This run uses the IHP SG13G2 PDK with a modified .lib file. The gates' delay, capacitance and power values were changed, so the results differ from those of the original IHP SG13G2. The other PDK files (.lef, .gds, wire RC) are unchanged.

===== config.mk =====
export PLATFORM = ihp-sg13g2
export DESIGN_NAME = clk_div
export DESIGN_NICKNAME = d
export VERILOG_FILES = /design/src/rtl/clk_div_pkg.sv /design/src/rtl/clk_div_counter.sv /design/src/rtl/clk_div.sv
export SDC_FILE = /design/constraint.sdc
export NUM_CORES = 1
export LEC_CHECK = 0
export BUFFER_PORTS_ARGS = -buffer_cell sg13g2_buf_2
export CAP_MARGIN = 20
export CORE_AREA = 20 20 83 86
export CTS_CLUSTER_SIZE = 6
export DETAILED_ROUTE_END_ITERATION = 12
export DIE_AREA = 0 0 103 106
export GPL_TIMING_DRIVEN = 0
export LIB_FILES = /design/modified/sg13g2_stdcell_typ_1p20V_25C.lib
export PLACE_DENSITY = 0.3
export SLEW_MARGIN = 5
export SYNTH_ARGS = -nofsm -noshare
export SYNTH_HDL_FRONTEND = slang
export SYNTH_SLANG_ARGS = --single-unit

===== constraint.sdc =====
create_clock -name i_clk -period 0.8 [get_ports i_clk]
set_input_delay 0.04 -clock i_clk [delete_from_list [all_inputs] [get_ports i_clk]]
set_output_delay 0.04 -clock i_clk [all_outputs]
set_load 0.01 [all_outputs]

===== src/rtl/clk_div_pkg.sv =====
// clk_div_pkg: shared helpers for the integer clock divider
package clk_div_pkg;
  function automatic int high_len(input int p);
    return (p + 1) / 2;
  endfunction
endpackage


===== src/rtl/clk_div_counter.sv =====
// clk_div_counter: modulo-P phase counter with look-ahead next value
module clk_div_counter #(
  parameter int P = 5,
  parameter int W = $clog2(P)
) (
  input  logic         i_clk,
  input  logic         i_rst_n,
  output logic [W-1:0] o_cnt,
  output logic [W-1:0] o_cnt_next
);
  logic [W-1:0] r_cnt;
  logic         w_wrap;
  assign w_wrap     = r_cnt == W'(P - 1);
  assign o_cnt_next = w_wrap ? '0 : r_cnt + 1'b1;
  assign o_cnt      = r_cnt;
  // Reset parks at P-1 so the first edge after release starts a fresh period
  always_ff @(posedge i_clk or negedge i_rst_n)
    if (!i_rst_n) r_cnt <= W'(P - 1);
    else          r_cnt <= o_cnt_next;
endmodule


===== src/rtl/clk_div.sv =====
// clk_div: 50%-duty divide-by-P clock, one-cycle enable strobe and phase count
module clk_div
  import clk_div_pkg::*;
#(
  parameter  int P = 5,
  localparam int W = $clog2(P)
) (
  input  logic         i_clk,
  input  logic         i_rst_n,
  output logic         o_clk_out,
  output logic         o_ce,
  output logic [W-1:0] o_cnt
);
  localparam int H = high_len(P);
  if (P < 2) begin : g_bad_p
    $error("clk_div: P must be >= 2");
  end
  logic [W-1:0] w_cnt_next;
  logic         r_ce;
  logic         r_q_pos;
  clk_div_counter #(.P(P), .W(W)) u_cnt (
    .i_clk      (i_clk),
    .i_rst_n    (i_rst_n),
    .o_cnt      (o_cnt),
    .o_cnt_next (w_cnt_next)
  );
  always_ff @(posedge i_clk or negedge i_rst_n)
    if (!i_rst_n) begin
      r_ce    <= 1'b0;
      r_q_pos <= 1'b0;
    end else begin
      r_ce    <= w_cnt_next == W'(P - 1);
      r_q_pos <= w_cnt_next < W'(H);
    end
  assign o_ce = r_ce;
  if (P % 2 == 1) begin : g_odd
    // Half-cycle delayed copy trims the extra half cycle of high time
    logic r_q_neg;
    always_ff @(negedge i_clk or negedge i_rst_n)
      if (!i_rst_n) r_q_neg <= 1'b0;
      else          r_q_neg <= r_q_pos;
    assign o_clk_out = r_q_pos & r_q_neg;
  end else begin : g_even
    assign o_clk_out = r_q_pos;
  end
endmodule


===== ihp-sg13g2_excerpts/config.mk =====
# Excerpt of ihp-sg13g2/config.mk
# A value set with ?= is a default, which the design's own settings replace.
export DONT_USE_CELLS += \
sg13g2_lgcp_1 \
sg13g2_sighold \
sg13g2_slgcp_1 \
sg13g2_dfrbp_2
export CORE_MARGIN ?= 17.5
export PLACE_DENSITY ?= 0.65
export MIN_ROUTING_LAYER    ?= Metal2
export MAX_ROUTING_LAYER    ?= Metal5

===== ihp-sg13g2_excerpts/tech.lef =====
# Excerpt of ihp-sg13g2/lef/sg13g2_tech.lef
LAYER Metal2
  TYPE ROUTING ;
  DIRECTION VERTICAL ;
  PITCH 0.48 ;
  WIDTH 0.20 ;
END Metal2
LAYER Metal3
  TYPE ROUTING ;
  DIRECTION HORIZONTAL ;
  PITCH 0.42 ;
  WIDTH 0.20 ;
END Metal3
LAYER Metal4
  TYPE ROUTING ;
  DIRECTION VERTICAL ;
  PITCH 0.48 ;
  WIDTH 0.20 ;
END Metal4
LAYER Metal5
  TYPE ROUTING ;
  DIRECTION HORIZONTAL ;
  PITCH 0.42 ;
  WIDTH 0.20 ;
END Metal5
# Excerpt of ihp-sg13g2/lef/sg13g2_stdcell.lef
SITE CoreSite
  CLASS CORE ;
  SIZE 0.48 BY 3.78 ;
END CoreSite

===== ihp-sg13g2_excerpts/setRC.tcl =====
# Excerpt of ihp-sg13g2/setRC.tcl
# Resistance in kohm and capacitance in pF, per um of wire. Final timing uses extracted values instead.
set_layer_rc -layer Metal2 -resistance 2.53519E-03 -capacitance 1.69121E-04
set_layer_rc -layer Metal3 -resistance 1.54329E-03 -capacitance 1.82832E-04
set_layer_rc -layer Metal4 -resistance 6.31424E-04 -capacitance 1.66454E-04
set_layer_rc -layer Metal5 -resistance 6.84051E-04 -capacitance 8.57431E-05
set_wire_rc -signal -resistance 2.07259E-03 -capacitance 1.73072E-04
set_wire_rc -clock -resistance 2.48603E-03 -capacitance 1.44812E-04

===== ihp-sg13g2_excerpts/modified/cells.lib =====
/* modified .lib: these are not the original PDK's values */
/* Excerpt of the modified library that the flow read. Cells: for some kinds of gate, the type with
   the most total area after synthesis. The tables are samples, cut to their first index points.
   Everything else is left out. */
/* /design/modified/sg13g2_stdcell_typ_1p20V_25C.lib (modified) */
library (sg13g2_stdcell_typ_1p20V_25C) {
  delay_model : table_lookup;
  capacitive_load_unit (1,pf);
  leakage_power_unit : "1pW";
  time_unit : "1ns";
  voltage_unit : "1V";
  nom_voltage : 1.2;
  power_lut_template (POWER_7x7ds1) {
    variable_1 : input_transition_time;
    variable_2 : total_output_net_capacitance;
  }
  lu_table_template (TIMING_DELAY_7x7ds1) {
    variable_1 : input_net_transition;
    variable_2 : total_output_net_capacitance;
  }
  power_lut_template (passive_POWER_7x1ds1) {
    variable_1 : input_transition_time;
  }
  cell (sg13g2_a21oi_1) {
    area : 9.072;
    cell_leakage_power : 138.517;
    pin (Y) {
      direction : "output";
      function : "!((A1*A2)+B1)";
      max_capacitance : 0.3;
      timing () {
        related_pin : "A1";
        timing_sense : negative_unate;
        timing_type : combinational;
        cell_rise (TIMING_DELAY_7x7ds1) {
          index_1 ("0.0186, 0.0966, 0.174");
          index_2 ("0.001, 0.0234, 0.039");
          values ( \
            "0.0290843, 0.110796, 0.166616", \
            "0.0450416, 0.13092, 0.187004", \
            "0.0537767, 0.14784, 0.204637" \
          );
        }
      }
    }
    pin (A1) {
      direction : "input";
      capacitance : 0.0029235;
    }
    pin (A2) {
      direction : "input";
      capacitance : 0.00295801;
    }
    pin (B1) {
      direction : "input";
      capacitance : 0.00279194;
    }
  }
  cell (sg13g2_and3_1) {
    area : 12.7008;
    cell_leakage_power : 277.191;
    pin (X) {
      direction : "output";
      function : "(A*B*C)";
      max_capacitance : 0.3;
      timing () {
        related_pin : "A";
        timing_sense : positive_unate;
        timing_type : combinational;
        cell_rise (TIMING_DELAY_7x7ds1) {
          index_1 ("0.0186, 0.0966, 0.174");
          index_2 ("0.001, 0.0234, 0.039");
          values ( \
            "0.0557382, 0.102615, 0.129872", \
            "0.075454, 0.122647, 0.150083", \
            "0.0898064, 0.137951, 0.1654" \
          );
        }
      }
    }
    pin (A) {
      direction : "input";
      capacitance : 0.00218072;
    }
    pin (B) {
      direction : "input";
      capacitance : 0.00216239;
    }
    pin (C) {
      direction : "input";
      capacitance : 0.00216933;
    }
  }
  cell (sg13g2_dfrbpq_1) {
    area : 48.9888;
    cell_leakage_power : 944.455;
    pin (Q) {
      direction : "output";
      function : "IQ";
      max_capacitance : 0.3;
      timing () {
        related_pin : "CLK";
        timing_sense : non_unate;
        timing_type : rising_edge;
        cell_rise (TIMING_DELAY_7x7ds1) {
          index_1 ("0.0186, 0.0966, 0.174");
          index_2 ("0.001, 0.0234");
          values ( \
            "0.12036, 0.170598", \
            "0.14929, 0.199971", \
            "0.169055, 0.219643" \
          );
        }
      }
    }
    pin (CLK) {
      direction : "input";
      capacitance : 0.00227114;
      internal_power () {
        rise_power (passive_POWER_7x1ds1) {
          index_1 ("0.0186, 0.0966, 0.174");
          values ( \
            "0.0206575, 0.0199351, 0.0199845" \
          );
        }
      }
    }
    pin (D) {
      direction : "input";
      capacitance : 0.00116409;
    }
    pin (RESET_B) {
      direction : "input";
      capacitance : 0.00417106;
    }
    ff (IQ,IQN) {
      clear : "RESET_B'";
      clocked_on : "CLK";
      next_state : "D";
    }
  }
  cell (sg13g2_inv_1) {
    area : 5.4432;
    cell_leakage_power : 83.1642;
    pin (Y) {
      direction : "output";
      function : "!(A)";
      max_capacitance : 0.3;
      timing () {
        related_pin : "A";
        timing_sense : negative_unate;
        timing_type : combinational;
        cell_rise (TIMING_DELAY_7x7ds1) {
          index_1 ("0.0186, 0.0966");
          index_2 ("0.001, 0.0234");
          values ( \
            "0.0207703, 0.0857459", \
            "0.0402317, 0.128653" \
          );
        }
      }
    }
    pin (A) {
      direction : "input";
      capacitance : 0.00260938;
    }
  }
  cell (sg13g2_mux2_1) {
    area : 18.144;
    cell_leakage_power : 418.776;
    pin (X) {
      direction : "output";
      function : "(!S*A0)+(S*A1)";
      max_capacitance : 0.3;
      timing () {
        related_pin : "A0";
        timing_sense : positive_unate;
        timing_type : combinational;
        cell_rise (TIMING_DELAY_7x7ds1) {
          index_1 ("0.0186, 0.0966, 0.174");
          index_2 ("0.001, 0.0234");
          values ( \
            "0.0513233, 0.0972002", \
            "0.0743939, 0.120487", \
            "0.0900933, 0.136767" \
          );
        }
      }
      internal_power () {
        related_pin : "S";
        rise_power (POWER_7x7ds1) {
          index_1 ("0.0186, 0.0966");
          index_2 ("0.001, 0.0234, 0.039");
          values ( \
            "0.0168828, 0.0175907, 0.0176419", \
            "0.0167129, 0.0173849, 0.0174935" \
          );
        }
      }
    }
    pin (A0) {
      direction : "input";
      capacitance : 0.00255811;
    }
    pin (A1) {
      direction : "input";
      capacitance : 0.00265384;
    }
    pin (S) {
      direction : "input";
      capacitance : 0.00464629;
    }
  }
  cell (sg13g2_nand2b_1) {
    area : 9.072;
    cell_leakage_power : 253.377;
    pin (Y) {
      direction : "output";
      function : "!(!A_N*B)";
      max_capacitance : 0.3;
      timing () {
        related_pin : "A_N";
        timing_sense : positive_unate;
        timing_type : combinational;
        cell_rise (TIMING_DELAY_7x7ds1) {
          index_1 ("0.0186, 0.0966, 0.174");
          index_2 ("0.001, 0.0234, 0.039");
          values ( \
            "0.0406301, 0.0916991, 0.125646", \
            "0.0666441, 0.118158, 0.152251", \
            "0.0830505, 0.135036, 0.169074" \
          );
        }
      }
    }
    pin (A_N) {
      direction : "input";
      capacitance : 0.0015471;
    }
    pin (B) {
      direction : "input";
      capacitance : 0.00208751;
    }
  }
  cell (sg13g2_nor2b_2) {
    area : 12.7008;
    cell_leakage_power : 221.221;
    pin (Y) {
      direction : "output";
      function : "!(A+!B_N)";
      max_capacitance : 0.6;
      timing () {
        related_pin : "A";
        timing_sense : negative_unate;
        timing_type : combinational;
        cell_rise (TIMING_DELAY_7x7ds1) {
          index_1 ("0.0186, 0.0966");
          index_2 ("0.001, 0.0468");
          values ( \
            "0.0254992, 0.138542", \
            "0.0425834, 0.167862" \
          );
        }
      }
    }
    pin (A) {
      direction : "input";
      capacitance : 0.00419702;
    }
    pin (B_N) {
      direction : "input";
      capacitance : 0.00198355;
    }
  }
  cell (sg13g2_xor2_1) {
    area : 14.5152;
    cell_leakage_power : 195.906;
    pin (X) {
      direction : "output";
      function : "(A^B)";
      max_capacitance : 0.3;
      timing () {
        related_pin : "A";
        timing_sense : non_unate;
        timing_type : combinational;
        cell_rise (TIMING_DELAY_7x7ds1) {
          index_1 ("0.0186, 0.0966, 0.174");
          index_2 ("0.001, 0.0234");
          values ( \
            "0.0375848, 0.122027", \
            "0.0558973, 0.143211", \
            "0.067104, 0.161043" \
          );
        }
      }
      internal_power () {
        related_pin : "B";
        rise_power (POWER_7x7ds1) {
          index_1 ("0.0186, 0.0966");
          index_2 ("0.001, 0.0234");
          values ( \
            "0.00987066, 0.00928905", \
            "0.00890266, 0.00882555" \
          );
        }
      }
    }
    pin (A) {
      direction : "input";
      capacitance : 0.0042515;
    }
    pin (B) {
      direction : "input";
      capacitance : 0.00380035;
    }
  }
}

Results with the modified .lib:
---- Word level (Yosys, flattened, before mapping) ----
Cells that the tools add are included.
storage, ports and cells
  logic and storage cells ................. 10
  register bits after elaboration ......... 6
  input port bits ......................... 2
operators by class
  bitwise logic cells ..................... 1
  add/subtract/negate cells ............... 1
  muxes and demuxes ....................... 1
  $lt $le $gt $ge ......................... 1
  equality and inequality tests ........... 2
operators with widths
  kind                   count
  $eq A3 B3 Y1 const B   2
  $add A3 B1 Y3 const B  1
  $lt A3 B2 Y1 const B   1
  $mux W3                1
  $and A1 B1 Y1          1

---- Depth between registers and ports, before layout ----
  depth after elaboration ................. 3
  gate-level depth with buffers ........... 2
  depth with buffers taken out ............ 2

---- Cells and area by module ----
From an unflattened synthesis, not the netlist that was laid out.
second synthesis, totals
  cells, all modules ...................... 21
  area total of the unflattened synthesis .. 462.7 um2
by module, submodules not included
  module           sequential area each (um2)  cells an instance  instances  area each (um2)
  clk_div_counter  147.0                       13                 1          264.9
  clk_div          147.0                       8                  1          197.8

---- The excerpt's cells in the synthesized netlist ----
instances and area
  library cell     count  total area (um2)
  dfrbpq_1         6      293.9
  xor2_1           2      29.0
  mux2_1           1      18.1
  inv_1            3      16.3
  and3_1           1      12.7
  nor2b_2          1      12.7
  a21oi_1          1      9.1
  nand2b_1         1      9.1
  other types (2)  2      23.6
  total            18     424.6

Results with the modified .lib:
==> summary by stage <==
Drt
The post-route DRC violation count is 0. The via density per instance is 4.643. Wire segments on Metal4 add up to 0 µm in the final route.

The number of violations reported at the end of detailed-routing iteration 0 is 2. The top routing layer in use is Metal3. The detail route stage leaves a number of antenna-violating nets equal to 0. The sum of routed wire length over all layers is about 640 µm.

Dividing the detail-routed wire length by the instance count gives 22.89 µm. The pre-antenna-repair detailed-routing pass consisted of 2 iterations. The via count is 130. Summed over all nets, wire length on Metal3 after detailed routing comes to 393 µm.

For this block, wires on Metal2 add up to 248 µm.

CTS
For this design, the sink count on the clock tree is 6. After clock tree synthesis, the clock-pin slew on the worst setup and hold paths is ~0.030 ns. The H-tree depth is 1.

Clock latency on the worst-skew pair, taken at its later pin, is roughly 0.13 ns. The buffer type at the clock tree root is sg13g2_buf_2. The worst-case clock buffer depth is 2. In this run, CTS created clock tree buffers numbering 3.

TritonCTS built the clock tree. The hold buffer count at CTS is 0.

Timing
The clock arrives with 0.03086 ns of skew. The final max-slew violation count is 0. Across all setup checks in the final design, the least slack found is -0.002980 ns.

The slew at the pin with the worst max-slew slack is 0.09378 ns. The hold slack is 0.09642 ns. Summed over all failing endpoints, the final setup total negative slack is -0.002980 ns. The number of hold violations in the final report is 0. The number of max-fanout violations in the final report is 0. Setup repair after global routing could not meet its margin everywhere. Setup violations remaining at the end of the flow were counted as 1.

The worst relative slew slack is a little over nine tenths.

Global route
In the global route stage, overall resource usage came out at 0.9633%. The initial antenna violation count is 0. Entering global routing, the biggest net connects 8 pins.

The first-pass GRT wire length is 972 µm. The total overflow reported by the global router is 0. The via count of the first global-routing pass is 163.

Power
In this run the power density over the cells is 1798 nW/µm². The power consumption is 0.9233 mW. The peak supply drop is 4.396 mV. For this design the static power due to leakage is 229.3 nW.

Die
The die covers roughly 11000 µm². The starting density of the core is approximately 11%. Tap insertion was completed with 0 tapcells. The placeable core area is 3774 µm².

The die is 106 µm tall. The horizontal die dimension is 103 µm. The initialized floorplan defines 16 standard-cell rows. The number of placed I/O pins is 7.

Final layout
The number of diodes added for antenna fixing is 0. The filler cells instantiated in the layout total roughly 280. The area added between synthesis and finish is 20.94%. The post-layout net count is 31. Of the cells placed in the final design, the portion with a size suffix greater than 1 is between 30 and 40%.

Place
The number of I/O port buffers is 6. The weighted congestion at the end of routability-driven global placement is around 0.5. The post-placement worst setup slack is 0.1324 ns.

Synth
The number of warnings issued by yosys is 1. By count the netlist is led by sg13g2_dfrbpq_1, sg13g2_inv_1, sg13g2_xor2_1. A synthesized cell averages 23.59 µm². The register area share after synthesis is 69.23%. In this run, synthesis produced a sequential element count of 6.

The synthesized netlist net count is 20. The cell area that synthesis handed to floorplanning was 424.6 µm². The top-area cell type share of the netlist area is just under 70%.

The number of different library cells used by synthesis comes to 10. In the post-synthesis netlist, the biggest area contributors are sg13g2_dfrbpq_1, sg13g2_xor2_1, sg13g2_mux2_1. The top cell type by total area after synthesis is sg13g2_dfrbpq_1. Synthesis produced a netlist whose cell count is 18. The top flip-flop cell by instance count after synthesis is sg13g2_dfrbpq_1. The dominant cell by count in the synthesized netlist is sg13g2_dfrbpq_1.

Run
The max-capacitance violation count is 0.

Critical path
The classification of the worst setup path is flip-flop to primary output. At the worst endpoint, the required time is between 0.7 and 0.8 ns. The critical path capture point type is a primary output. At the worst endpoint, the arrival time is 0.76 ns. Of all nets on the critical path, the largest fanout is 1.

The kind of launch point of the worst setup path is a flip-flop.

Outcome
The checks that failed: negative setup slack. The run finished, with violations left.

Worst hold path
The worst hold path belongs to the class input pin to async pin.
-- routing by layer --
| metal | global-route usage, % | vias to the layer above |
|---|---|---|
| Metal5 | 0 | - |
| Metal4 | 0 | 0 |
| Metal3 | 2.271 | 0 |
| Metal2 | 1.425 | 51 |
| Metal1 | - | 79 |
-- cell usage in the layout, fill, tap and decap left out, drive strengths merged --
cell,netlist,final
buf,0,10
inv,3,3
mux2,1,1
nand2b,1,1
dfrbpq,6,6
and3,1,1
nor2b,1,1
and2,1,1
xor2,2,2
xnor2,1,1
a21oi,1,1
-- power breakdown --
group	switching, mW	internal (mW)	total, mW
Sequential	0	0.721	0.721
Clock	0.0633	0.134	0.197
Combinational	0.00304	0.00190	0.00495
Total	0.0664	0.857	0.923
-- metrics by stage --
stage	std cells	util (%)	cell area [µm²]
2_1_floorplan	18	-	424.6
3_3_place_gp	24	12.69	479.0
3_5_place_dp	24	12.69	479.0
4_1_cts	28	13.61	513.5
5_1_grt	28	13.61	513.5
6_report	28	13.61	513.5
-- registers in the layout (all words and copies together), names as in the netlist --
signal and count:
u_cnt.o_cnt 3, g_odd.r_q_neg 1, o_ce 1, r_q_pos 1
-- repair_timing --
| item | in CTS | in global routing |
|---|---|---|
| setup endpoints to repair | 1 | 1 |
| gates resized for setup | 0 | 0 |
| setup buffers | 0 | 0 |
| pin swaps | 1 | 0 |
-- worst max-delay path, stage by stage (launching register included) --
cell,delay (ns)
sg13g2_dfrbpq_1,0.13
sg13g2_and2_1,0.04
sg13g2_buf_2,0.06
-- kinds of logic (layout without fill, tap and decap cells) --
logic type,after synthesis,in the layout,synth area share [%]
compound gates,1,1,2.137
simple gates,4,4,10.26
mux,1,1,4.274
flops,6,6,69.23
buf+inv,3,13,3.846
xor+xnor,3,3,10.26
-- path summary, 6_finish.rpt --
path | from | endpoint | slack [ns] | cells past startpoint
min in group i_clk | u_cnt.o_cnt[0] | u_cnt.o_cnt[0] | 0.23 | 1
worst min-delay path | i_rst_n | u_cnt.o_cnt[2] | 0.1 | 1
worst max-delay path | g_odd.r_q_neg | o_clk_out | -0.003 | 2
worst max register to register | r_q_pos | g_odd.r_q_neg | 0.21 | 0
max in group asynchronous | i_rst_n | g_odd.r_q_neg | 0.32 | 1
worst min register to register | u_cnt.o_cnt[0] | u_cnt.o_cnt[0] | 0.23 | 1
-- cell type report --
class	instances	area, µm²	area share (%)
repair buffers	6	54.43	10.60
flip-flops and latches	6	293.9	57.24
multi-input cells	9	114.3	22.26
clock inverters	1	5.443	1.060
inverters	2	10.89	2.120
clock buffers	4	34.47	6.714
No activity file was read; power rests on OpenSTA's default activity.
